--- src/rtl/corefifo_pkg.sv ---
// Shared CoreFIFO constants and Gray/binary helpers.
// Used by both the write-side and read-side pointer controllers.
package corefifo_pkg;

    localparam int CF_ADDRWIDTH = 3;
    localparam int CF_DEPTH     = 2 ** CF_ADDRWIDTH;
    localparam int CF_PTR_W     = CF_ADDRWIDTH + 1;
    localparam int CF_AFULL_VAL = 6;

    // Width-agnostic: callers zero-extend into 32 bits and truncate the result.
    function automatic logic [31:0] bin2gray(input logic [31:0] b);
        return b ^ (b >> 1);
    endfunction

    function automatic logic [31:0] gray2bin(input logic [31:0] g);
        logic [31:0] b;
        b[31] = g[31];
        for (int i = 30; i >= 0; i--) begin
            b[i] = b[i+1] ^ g[i];
        end
        return b;
    endfunction

endpackage

--- src/rtl/corefifo_wr_ptr_ctrl_if.sv ---
// Write-side pointer link: producer request, synced read pointer,
// and the RAM-enable / pointer / flag outputs of the controller.
interface corefifo_wr_ptr_ctrl_if #(
    parameter int ADDRWIDTH = 3
);

    logic                 we;
    logic [ADDRWIDTH:0]   rd_ptr_gray_sync;
    logic                 wen_mem;
    logic [ADDRWIDTH-1:0] waddr;
    logic [ADDRWIDTH:0]   wr_ptr_gray;
    logic                 full;
    logic                 afull;
    logic [ADDRWIDTH:0]   wr_cnt;
    logic                 overflow;

    modport master (
        output we,
        output rd_ptr_gray_sync,
        input  wen_mem,
        input  waddr,
        input  wr_ptr_gray,
        input  full,
        input  afull,
        input  wr_cnt,
        input  overflow
    );

    modport slave (
        input  we,
        input  rd_ptr_gray_sync,
        output wen_mem,
        output waddr,
        output wr_ptr_gray,
        output full,
        output afull,
        output wr_cnt,
        output overflow
    );

endinterface

--- src/rtl/corefifo_gray2bin.sv ---
// Combinational Gray-to-binary converter: bit i is the XOR of all
// Gray bits from the MSB down to i.
module corefifo_gray2bin #(
    parameter int W = 4
) (
    input  logic [W-1:0] gray_i,
    output logic [W-1:0] bin_o
);

    for (genvar i = 0; i < W; i++) begin : g_bit
        assign bin_o[i] = ^gray_i[W-1:i];
    end

endmodule

--- src/rtl/corefifo_wr_ptr_ctrl.sv ---
// CoreFIFO write-side pointer controller: qualifies RAM writes, owns the
// write pointer, publishes it in Gray, and derives full/afull/count.
module corefifo_wr_ptr_ctrl
    import corefifo_pkg::*;
#(
    parameter int ADDRWIDTH = CF_ADDRWIDTH,
    parameter int AFULL_VAL = CF_AFULL_VAL
) (
    input  logic                   clk,
    input  logic                   rst,
    corefifo_wr_ptr_ctrl_if.slave  wif
);

    localparam int PW    = ADDRWIDTH + 1;
    localparam int DEPTH = 2 ** ADDRWIDTH;

    localparam logic [PW-1:0] DEPTH_P = PW'(DEPTH);
    localparam logic [PW-1:0] AFULL_P = PW'(AFULL_VAL);

    logic [PW-1:0] wr_bin_q;
    logic [PW-1:0] wr_bin_d;
    logic [PW-1:0] wr_gray_q;
    logic [PW-1:0] wr_gray_d;
    logic [PW-1:0] cnt_q;
    logic [PW-1:0] cnt_d;
    logic [PW-1:0] rd_bin;
    logic          full_q;
    logic          full_d;
    logic          afull_q;
    logic          afull_d;
    logic          ovf_q;
    logic          ovf_d;
    logic          acc;

    corefifo_gray2bin #(
        .W (PW)
    ) u_rd_g2b (
        .gray_i (wif.rd_ptr_gray_sync),
        .bin_o  (rd_bin)
    );

    // Full is the registered flag, so a write seen while full is blocked
    // even if the read pointer frees space in that same cycle.
    always_comb begin
        acc       = wif.we & ~full_q;
        wr_bin_d  = wr_bin_q + PW'(acc);
        wr_gray_d = PW'(bin2gray(32'(wr_bin_d)));
        cnt_d     = wr_bin_d - rd_bin;
        full_d    = (cnt_d == DEPTH_P);
        afull_d   = (cnt_d >= AFULL_P);
        ovf_d     = wif.we & full_q;
    end

    always_ff @(posedge clk) begin
        if (rst) begin
            wr_bin_q  <= '0;
            wr_gray_q <= '0;
            cnt_q     <= '0;
            full_q    <= 1'b0;
            afull_q   <= 1'b0;
            ovf_q     <= 1'b0;
        end else begin
            wr_bin_q  <= wr_bin_d;
            wr_gray_q <= wr_gray_d;
            cnt_q     <= cnt_d;
            full_q    <= full_d;
            afull_q   <= afull_d;
            ovf_q     <= ovf_d;
        end
    end

    assign wif.wen_mem     = acc;
    assign wif.waddr       = wr_bin_q[ADDRWIDTH-1:0];
    assign wif.wr_ptr_gray = wr_gray_q;
    assign wif.full        = full_q;
    assign wif.afull       = afull_q;
    assign wif.wr_cnt      = cnt_q;
    assign wif.overflow    = ovf_q;

endmodule
--- src/flat_wrapper.sv ---
// flat-port wrapper written by rule: the top's interface ports become plain ports
module corefifo_wr_ptr_ctrl_flat import corefifo_pkg::*;
#(
    parameter int ADDRWIDTH = CF_ADDRWIDTH,
    parameter int AFULL_VAL = CF_AFULL_VAL
)
  (clk, rst, wif_we, wif_rd_ptr_gray_sync, wif_wen_mem, wif_waddr, wif_wr_ptr_gray, wif_full, wif_afull, wif_wr_cnt, wif_overflow);
  corefifo_wr_ptr_ctrl_if #(.ADDRWIDTH(ADDRWIDTH)) wif_i ();
  input  logic clk;
  input  logic rst;
  input wire logic [$bits(wif_i.we)-1:0] wif_we;
  input wire logic [$bits(wif_i.rd_ptr_gray_sync)-1:0] wif_rd_ptr_gray_sync;
  output wire logic [$bits(wif_i.wen_mem)-1:0] wif_wen_mem;
  output wire logic [$bits(wif_i.waddr)-1:0] wif_waddr;
  output wire logic [$bits(wif_i.wr_ptr_gray)-1:0] wif_wr_ptr_gray;
  output wire logic [$bits(wif_i.full)-1:0] wif_full;
  output wire logic [$bits(wif_i.afull)-1:0] wif_afull;
  output wire logic [$bits(wif_i.wr_cnt)-1:0] wif_wr_cnt;
  output wire logic [$bits(wif_i.overflow)-1:0] wif_overflow;
  assign wif_i.we = wif_we;
  assign wif_i.rd_ptr_gray_sync = wif_rd_ptr_gray_sync;
  assign wif_wen_mem = wif_i.wen_mem;
  assign wif_waddr = wif_i.waddr;
  assign wif_wr_ptr_gray = wif_i.wr_ptr_gray;
  assign wif_full = wif_i.full;
  assign wif_afull = wif_i.afull;
  assign wif_wr_cnt = wif_i.wr_cnt;
  assign wif_overflow = wif_i.overflow;
  corefifo_wr_ptr_ctrl #(.ADDRWIDTH(ADDRWIDTH), .AFULL_VAL(AFULL_VAL)) u_core (.clk(clk), .rst(rst), .wif(wif_i));
endmodule
--- config.mk ---
export PLATFORM = ihp-sg13g2
export DESIGN_NAME = corefifo_wr_ptr_ctrl_flat
export DESIGN_NICKNAME = d
export VERILOG_FILES = /design/src/rtl/corefifo_pkg.sv /design/src/rtl/corefifo_wr_ptr_ctrl_if.sv /design/src/rtl/corefifo_gray2bin.sv /design/src/rtl/corefifo_wr_ptr_ctrl.sv /design/src/flat_wrapper.sv
export SDC_FILE = /design/constraint.sdc
export NUM_CORES = 1
export LEC_CHECK = 0
export CORE_AREA = 20 20 83 86
export DETAILED_ROUTE_END_ITERATION = 10
export DIE_AREA = 0 0 103 106
export DONT_BUFFER_PORTS = 1
export SYNTH_ARGS = -nofsm -noshare
export SYNTH_HDL_FRONTEND = slang
export SYNTH_HIERARCHICAL = 1
export SYNTH_SLANG_ARGS = --single-unit
--- constraint.sdc ---
create_clock -name clk -period 3.9 [get_ports clk]
set_input_delay 0.39 -clock clk [delete_from_list [all_inputs] [get_ports clk]]
set_output_delay 0.39 -clock clk [all_outputs]
set_load 0.01 [all_outputs]
# After elaboration in Yosys (flattened, before gate mapping)
# Index checks and enable logic that the tools add are counted.
dict set report word_totals {
  inputBits 7
  output_inout_bits 15
  ff_bits 15
  word_cells 17
}
dict set report classes {
  n_reduce_logical 3
  n_eq_ne 1
  add_sub_neg 2
  n_bitwise 4
  n_lt_le_gt_ge 1
}
# op count
set ops {}
lappend ops {{$add A4 B1 Y4} 1}
lappend ops {{$eq A4 B4 Y1 const B} 1}
lappend ops {{$ge A4 B3 Y1 const B} 1}
lappend ops {{$reduce_xor A4 Y1} 1}
lappend ops {{$sub A4 B4 Y4} 1}
lappend ops {{$xor A4 B3 Y4} 1}
lappend ops {{$reduce_xor A3 Y1} 1}
lappend ops {{$and A1 B1 Y1} 2}
lappend ops {{$reduce_xor A2 Y1} 1}
lappend ops {{$not A1 Y1} 1}

# Longest topological paths before layout
# Gate-level depths: netlist of the first run.
dict set report logic_depth {
  word_depth 5
  ltp_mapped 9
  depth_no_buf 9
}

# Modules after synthesis
# The synthesis of the first run kept the hierarchy.
# module area_each_um2 n_inst cells_per_inst seq_area_each_um2
set modules_own_cells {}
lappend modules_own_cells {corefifo_wr_ptr_ctrl 1328.1 1 76 685.8}
lappend modules_own_cells {corefifo_gray2bin 65.3 1 5 0.0}

# Least setup slack after synthesis of the first run
# No wires, ideal clock.
dict set report synth_path {
  path_kind {input to register}
  start {input wif_rd_ptr_gray_sync[2]}
  end {register u_core.full_q, in the netlist u_core/wif.full}
  n_path_buf 0
  setup_time_ns 0.139
  cell_stages 9
  required_ns 3.761
  slack_ns 2.226
  arrival_time_ns 1.535
  path_cell_list {xor2_1 xnor2_1 inv_1 nand2_1 a221oi_1 nor2_1 o21ai_1 xnor2_1 nor4_1}
}
dict set report synth_between {
  elab_chain_len 3
  elab_cells_between_ends 5
  classes_between {add/sub (1); eq/ne (1); reduce/logical (3)}
}
# item line_no
set synth_rtl {}
lappend synth_rtl {{from (decl)} flat_wrapper.sv:12} ;# input wire logic [$bits(wif_i.rd_ptr_gray_sync)-1:0] wif_rd_ptr_gray_sync;
lappend synth_rtl {{$reduce_xor A4 Y1} corefifo_gray2bin.sv:11} ;# assign bin_o[i] = ^gray_i[W-1:i];
lappend synth_rtl {{net u_core.rd_bin[0]} corefifo_wr_ptr_ctrl.sv:26} ;# logic [PW-1:0] rd_bin;
lappend synth_rtl {{$sub A4 B4 Y4} corefifo_wr_ptr_ctrl.sv:48} ;# cnt_d = wr_bin_d - rd_bin;
lappend synth_rtl {{$eq A4 B4 Y1} corefifo_wr_ptr_ctrl.sv:49} ;# full_d = (cnt_d == DEPTH_P);
lappend synth_rtl {{to (signal assigned)} corefifo_wr_ptr_ctrl.sv:66} ;# full_q <= full_d;
lappend synth_rtl {{to (decl)} corefifo_wr_ptr_ctrl.sv:27} ;# logic full_q;
# The timed path passes the listed nets, and every way through them passes these cells.
# A chain may end at the register's enable or synchronous reset.

# Worst setup path in the final report of the first run
dict set report layout_path {
  start {input wif_rd_ptr_gray_sync[2]}
  end {register u_core.full_q, in the netlist u_core/wif.full}
}
dict set report layout_between {
  elab_chain_len 3
  elab_cells_between_ends 5
  classes_between {add/sub (1); eq/ne (1); reduce/logical (3)}
}
# item line_no
set layout_rtl {}
lappend layout_rtl {{$reduce_xor A3 Y1} corefifo_gray2bin.sv:11}
lappend layout_rtl {{net u_core.rd_bin[1]} corefifo_wr_ptr_ctrl.sv:26}
lappend layout_rtl {{$sub A4 B4 Y4} corefifo_wr_ptr_ctrl.sv:48}
lappend layout_rtl {{$eq A4 B4 Y1} corefifo_wr_ptr_ctrl.sv:49}
# The timed path passes the listed nets, and every way through them passes these cells.

==> flow_metrics.tcl, run 1 <==
set metrics [dict create \
    status "completed" \
    cts_root_buffer "buf_2" \
    drtAntennaViolNets 0 \
    drv_fanout 0 \
    grt_use_total_pct 2.94 \
    cts_buffer_depth 2 \
    h-tree-depth 1 \
    tightest_slew_ps 240 \
    yosys_warnings 5 \
    syn_inst 81 \
    cts_made_buffers 3 \
    cp-end-kind "flop" \
    synth_area_um2 1390 \
    taps 0 \
    ctsResizeCount 0 \
    holdWs_ps 259 \
    vias 525 \
    relSlewSlack_pct 90.4 \
    drive_gt1_share_pct 6.32 \
    placed_area_um2 1460 \
    num_rows 16 \
    gpl.final_weighted_congestion 0.488 \
    final-setup-viol-count 0 \
    dr.pass1.iters 3 \
    arrival_ps 1700 \
    p_leak_uw 0.145 \
    fp.dieW_um 103 \
    fmax_ghz 0.600 \
    syn2layout_area_growth_pct 6.38 \
    cp.required_ps 3940 \
    worstPathMaxFanout 5 \
    die_h_um 106 \
    drv_slew 0 \
    ctsHoldBuffers 0 \
    layout.nets 104 \
    grt_pass1_vias 565 \
    nFillCells 249 \
    cp-start-kind "primary input" \
    synth_cell_types 23 \
    design_area_um2 1480 \
    core_area_um2 3770 \
    synth_common_cells "nor2_1 (15), dfrbpq_1 (14), xor2_1 (12)" \
    vias_per_cell 5.53 \
    ys_seq_area_share_pct 49.2 \
    fin_crit_ps 1670 \
    synth_top_area_share_pct 49.2 \
    synthTopCellsByArea "dfrbpq_1 (49%), xor2_1 (13%), nor2_1 (7.8%)" \
    hold_viol 0 \
    syn_area_per_cell_um2 17.2 \
    die_area_um2 10900 \
    routed-wl-metal4_um 5 \
    cts_tree "built" \
    ys_seq_elements 14 \
    wl_per_cell_um 21.7 \
    drt-metal2-wl_um 1150 \
    fin_setup_tns_ps 0 \
    path_cells "xor2_1, xor2_1, nor2_1, a22oi_1, a221oi_1, nor2_1, o21ai_1, xnor2_1, nor4_1" \
    power_density_nw_per_um2 220 \
    ir_worst_vdd_mv 0.765 \
    period_share_pct 42.7 \
    place_hpwl_um 1680 \
    antenna_found_initial 0 \
    routed.top_layer "Metal4" \
    grt_pass1_wl_um 3410 \
    ys.flop_type "dfrbpq_1" \
    synth.most_common_cell "nor2_1" \
    cts_setup_buffers 0 \
    numPortBuffers 0 \
    top_level_ports 22 \
    post-synth-top-area-cell "dfrbpq_1" \
    max_stage_delay_ps 240 \
    rsz0062_at_grt "false" \
    regToRegSetupSlack_ps 2570 \
    wl_um 2060 \
    skew_ps 8.11 \
    clock_latency_ps 170 \
    drcViolationCount 0 \
    critPathSlowestCell "a221oi_1" \
    path_class "primary input to flop" \
    grt_start_max_net_pins 13 \
    overflow 0 \
    drt_iter0_drc 40 \
    start_util_pct 36.9 \
    cts.sinks 14 \
    drv_cap 0 \
    hp-class "primary input to flop" \
    wl_metal3_um 908 \
    antenna_cells 0 \
    path_clk_slew_ps 80 \
]
==> kinds of logic after synthesis <==
group / Yosys count / synth area share (%)
xor+xnor: 18 / 18.8
other cells: 1 / 0.521
compound gates: 7 / 5.20
flops: 14 / 49.2
mux: 1 / 1.30
buf+inv: 8 / 4.95
simple gates: 32 / 20.1
==> sequential cells by signal, indices dropped and copies added, names as in the netlist <==
| register | count |
|---|---|
| u_core/wif.afull | 1 |
| u_core/wif.full | 1 |
| u_core/wif.overflow | 1 |
| u_core/wif.wr_cnt | 4 |
| u_core/wif.wr_ptr_gray | 3 |
| u_core/wr_bin_q | 4 |
==> critical path, delay by kind of cell <==
kind                      cells  cell delay, ps
AOI/OAI and AO/OA             3             420
xor gates and xnor gates      3             560
and+or+nand+nor               3             330
==> cell type report <==
cell class,count,area [um2],area share [%]
sequential,14,686,46.3
multi-input combinational,58,631,42.6
tie,14,102,6.85
clock buffer,3,27.2,1.84
inverter,4,21.8,1.47
timing repair buffer,2,14.5,0.979
==> power by group <==
group	internal (uW)	switching (uW)	total [uW]
clock	15.5	26.8	42.4
combinational	26.2	31.2	57.4
sequential	217	10.4	227
==> layer usage <==
| metal | track usage [%] | vias to the layer above |
|---|---|---|
| Metal2 | 8.18 | 238 |
| Metal3 | 4.18 | 2 |
| Metal4 | 0 | 0 |
| Metal5 | 0 | - |
| Metal1 | - | 285 |
==> worst paths after layout <==
check | startpoint | cells past startpoint | to
max | wif_rd_ptr_gray_sync[2] | 9 | u_core/wif.full
max reg2reg | u_core/wr_bin_q[1] | 6 | u_core/wif.full
min reg2reg | u_core/wif.full | 1 | u_core/wif.overflow
min | rst | 1 | u_core/wif.wr_cnt[0]
==> cell usage in the layout (no fill, tap or decap) <==
cell,instances
nor2_1,15
dfrbpq_1,14
tiehi,14
xor2_1,12
xnor2_1,6
inv_1,4
nand2_1,4
buf_2,3
nor4_1,3
and2_1,3
buf_1,2
nor2b_2,2
a22oi_1,2
o21ai_1,2
a21oi_1,2
nor2b_1,1
nor3_1,1
a221oi_1,1
mux2_1,1
nand3b_1,1
and3_1,1
and3_2,1
==> per-stage QoR <==
| stage | setup slack (ps) | total power (uW) | cells | util [%] |
|---|---|---|---|---|
| 5_1_grt | 2100 | 343 | 95 | 39.3 |
| 4_1_cts | 2240 | 330 | 95 | 39.3 |
| 3_3_place_gp | 2040 | 288 | 92 | 38.6 |
| 2_1_floorplan | 2230 | 281 | 94 | - |
| 3_5_place_dp | 2050 | 289 | 92 | 38.6 |
| 6_report | 2230 | 327 | 95 | 39.3 |
(Power assumes the default switching activity.)
==> run 2: changes to the inputs <==
Clock period 3.9 ns to 1.6 ns, I/O delays scaled along.
==> flow_metrics.tcl, run 2 (synthesis gave the netlist of run 1 again) <==
set metrics [dict create \
    status "completed" \
    grt_use_total_pct 2.96 \
    place_hpwl_um 1710 \
    drcViolationCount 0 \
    layout.nets 108 \
    cts_setup_buffers 0 \
    syn2layout_area_growth_pct 8.46 \
    antenna_found_initial 0 \
    path_class "flop to flop" \
    fin_crit_ps 1360 \
    drt_iter0_drc 20 \
    dr.pass1.iters 4 \
    gpl.final_weighted_congestion 0.494 \
    overflow 0 \
    antenna_cells 0 \
    tightest_slew_ps 212 \
    fmax_ghz 0.733 \
    hp-class "primary input to flop" \
    wl_per_cell_um 21.0 \
    die_area_um2 10900 \
    critPathSlowestCell "dfrbpq_1" \
    regToRegSetupSlack_ps 240 \
    final_common_cell "nor2_1" \
    cp.required_ps 1650 \
    multi_input_area_um2 631 \
    skew_ps 4.83 \
    top_level_ports 22 \
    ff_latch_area_um2 686 \
    fp.dieW_um 103 \
    drive_gt1_share_pct 6.06 \
    cts_tree "built" \
    h-tree-depth 1 \
    vias 538 \
    place_ws_ps 81.1 \
    drv_slew 0 \
    core_area_um2 3770 \
    final-setup-viol-count 0 \
    dp_cells 96 \
    vias_per_cell 5.43 \
    period_share_pct 85.2 \
    relSlewSlack_pct 91.5 \
    holdWs_ps 31.4 \
    power_density_nw_per_um2 531 \
    start_util_pct 36.9 \
    path_cells "nor2b_2, and3_2, xor2_1, xor2_1, xnor2_1, nand3b_1, o21ai_1" \
    worstPathMaxFanout 6 \
    cp-start-kind "flop" \
    rsz0062_at_grt "false" \
    taps 0 \
    die_h_um 106 \
    clock_latency_ps 170 \
    nFillCells 236 \
    fin_setup_tns_ps 0 \
    cts.sinks 14 \
    ctsHoldBuffers 0 \
    max_stage_delay_ps 250 \
    wl_metal3_um 934 \
    fin_ws_ps 236 \
    ctsResizeCount 0 \
    grt_start_max_net_pins 13 \
    cts_made_buffers 3 \
    drv_cap 0 \
    grt_pass1_wl_um 3410 \
    cts_root_buffer "buf_2" \
    wl_um 2080 \
    drtAntennaViolNets 0 \
    cp-end-kind "flop" \
    hold_viol 0 \
    arrival_ps 1410 \
    cts_buffer_depth 2 \
    ir_worst_vdd_mv 1.42 \
    most-common-layout-cells "nor2_1 (15), dfrbpq_1 (14), tiehi (14)" \
    routed.top_layer "Metal4" \
    crit_top_cell "xor2_1" \
    r2r_cells 7 \
    drt-metal2-wl_um 1140 \
    num_rows 16 \
    drv_fanout 0 \
    grt_pass1_vias 549 \
    whs_path_depth 1 \
    p_leak_uw 0.146 \
    stdcell_count 99 \
    path_clk_slew_ps 80 \
    numPortBuffers 0 \
    routed-wl-metal4_um 7 \
]
[run 2: cell types whose count changed in the layout (fill, tap and decap cells not counted), sizes merged]
cell  previous run  this run
buf              5         9
[run 2: metrics by stage]
stage               total power (uW)  utilization, %  area [um2]
floorplan                        684               -        1490
global placement                 707            39.3        1480
detailed placement               711            39.3        1480
CTS                              812            40.0        1510
global route                     843            40.0        1510
finish                           803            40.0        1510
[run 2: cell type report]
| class | count | area share, % |
|---|---|---|
| Tie cell | 14 | 6.72 |
| Timing Repair Buffer | 6 | 2.88 |
| Sequential cell | 14 | 45.4 |
| Multi-Input combinational cell | 58 | 41.8 |
| Clock buffer | 3 | 1.80 |
| Inverter | 4 | 1.44 |
[run 2: final timing paths]
path,from,end
worst min-delay path,rst,u_core/wif.wr_cnt[0]
worst max register to register,u_core/wif.full,u_core/wif.afull
worst max-delay path,u_core/wif.full,u_core/wif.afull
worst min register to register,u_core/wif.full,u_core/wif.overflow
[run 2: worst max-delay path, delay by kind of cell, from the launching register on]
| family | cells | cell delay, ps |
|---|---|---|
| simple gates | 3 | 430 |
| flops | 1 | 250 |
| xor+xnor | 3 | 500 |
| compound gates | 1 | 50 |
[run 2: where the power goes]
group	switching (uW)	internal, uW
clock network	65.6	37.8
registers	22.3	528
logic	80.6	69.0
[run 2: per-layer routing]
metal   up-vias  global-route usage [%]
Metal1      293                       -
Metal2      243                    8.18
Metal3        2                    4.25
Metal4        0                       0
Metal5        -                       0
==> run 3: changes to the inputs <==
Settings changed: CORE_AREA 20 20 83 86 to 25 25 88 91, CTS_CLUSTER_SIZE set to 6, DIE_AREA 0 0 103 106 to 0 0 113 116.
Clock period 1.6 ns to 1.23 ns, I/O delays scaled along.
==> flow_metrics.tcl, run 3 (synthesis gave the netlist of run 1 again) <==
set metrics [dict create \
    status "finished, violations left" \
    failed_checks "setup timing" \
    drive_gt1_share_pct 11.4 \
    start_util_pct 34.8 \
    syn2layout_area_growth_pct 20.2 \
    holdWs_ps 30.2 \
    finalPower_uw 1080 \
    fp.dieW_um 113 \
    drv_cap 0 \
    ff_latch_area_um2 689 \
    tightest_slew_ps 198 \
    overflow 0 \
    clock_latency_ps 180 \
    vias_per_cell 4.98 \
    fin_ws_ps -21.8 \
    dr.pass1.iters 4 \
    arrival_ps 1320 \
    antenna_cells 0 \
    grt_use_total_pct 2.43 \
    skew_ps 9.86 \
    path_clk_slew_ps 70 \
    cts.sinks 14 \
    num_rows 17 \
    grt_start_max_net_pins 9 \
    h-tree-depth 1 \
    place_hpwl_um 1860 \
    die_area_um2 13100 \
    final-setup-viol-count 2 \
    wl_per_cell_um 20.1 \
    drv_fanout 0 \
    hold_viol 0 \
    antenna_found_initial 0 \
    drt-metal2-wl_um 1320 \
    hp-class "primary input to flop" \
    relSlewSlack_pct 92.1 \
    gpl.final_weighted_congestion 0.490 \
    period_share_pct 102 \
    ir_worst_vdd_mv 2.22 \
    vias 568 \
    cp.required_ps 1290 \
    most-common-layout-cells "buf_1 (15), nor2_1 (15), tiehi (14)" \
    die_h_um 116 \
    layout.nets 123 \
    rsz0062_at_grt "true" \
    cts_root_buffer "buf_2" \
    wl_metal3_um 969 \
    routed-wl-metal4_um 9 \
    multi_input_area_um2 642 \
    numPortBuffers 0 \
    wl_um 2290 \
    drcViolationCount 0 \
    cp-end-kind "flop" \
    top_level_ports 22 \
    p_leak_uw 0.152 \
    drv_slew 0 \
    cp-start-kind "primary input" \
    cts_buffer_depth 2 \
    power_density_nw_per_um2 647 \
    taps 0 \
    fmax_ghz 0.799 \
    worstPathMaxFanout 3 \
    cts_tree "built" \
    core_area_um2 4010 \
    cts_made_buffers 3 \
    nFillCells 256 \
    drtAntennaViolNets 0 \
    grt_pass1_wl_um 3370 \
    grt_pass1_vias 554 \
    fin_crit_ps 1250 \
    path_class "primary input to flop" \
    drt_iter0_drc 24 \
]
-- run 3: cell count changes in the layout (fill, tap and decap cells not counted) --
cell           before  now
buf_1               6   15
buf_2               3    5
buf_4               0    1
dfrbpq_1           14   12
dfrbpq_2            0    2
dlygate4sd3_1       0    3
inv_1               4    3
inv_2               0    1
nor4_1              3    2
nor4_2              0    1
-- run 3: cell type report --
cell class,count,area share (%)
Inverter,4,1.41
Tie cell,14,6.07
Clock buffer,3,1.63
Sequential cell,14,41.2
Multi-Input combinational cell,58,38.4
Timing Repair Buffer,21,11.4
-- run 3: through the flow --
| step | instances | worst slack, ps | cell area, um2 | TNS (ps) | util, % |
|---|---|---|---|---|---|
| after global placement | 103 | -116 | 1550 | -241 | 38.6 |
| after floorplan | 94 | -138 | 1500 | -307 | - |
| after global routing | 114 | -137 | 1670 | -351 | 41.8 |
| after detailed placement | 103 | -214 | 1550 | -632 | 38.6 |
| after CTS | 109 | -10.1 | 1610 | -10.1 | 40.3 |
| final | 114 | -21.8 | 1670 | -22.9 | 41.8 |
-- run 3: path summary, 6_finish.rpt --
check | startpoint | end | slack (ps) | cells after the start
max | wif_rd_ptr_gray_sync[3] | u_core/wif.wr_cnt[3] | -20 | 10
min | rst | u_core/wif.afull | 30 | 1
max reg2reg | u_core/wif.full | u_core/wif.wr_cnt[3] | -10 | 9
min reg2reg | u_core/wif.full | u_core/wif.overflow | 390 | 2
-- run 3: critical path: stages --
cell and delay (ps):
xor2_1 160, xnor2_1 180, nor2b_2 80, a22oi_1 80, a221oi_1 210, nor2_1 80
o21ai_1 120, xnor2_1 150, buf_1 100, nor2_1 30
-- run 3: where the power goes --
group / switching (uW) / internal [uW]
clock network: 85.7 / 49.1
registers: 27.6 / 688
logic: 118 / 114
total: 232 / 851
-- run 3: routing by layer --
metal | vias to the layer above | share of wire [%] | GRT usage (%)
Metal5 | - | 0 | 0
Metal4 | 0 | 0.39 | 0
Metal3 | 4 | 42 | 3.61
Metal2 | 239 | 57 | 6.40
Metal1 | 325 | - | -
-- run 3: what timing repair did --
action	in CTS	in global routing
setup buffers	1	5
resized for setup	0	6
setup endpoints to repair	1	5
pin swaps	2	10
hold endpoints to repair	8	1
hold buffers	2	1
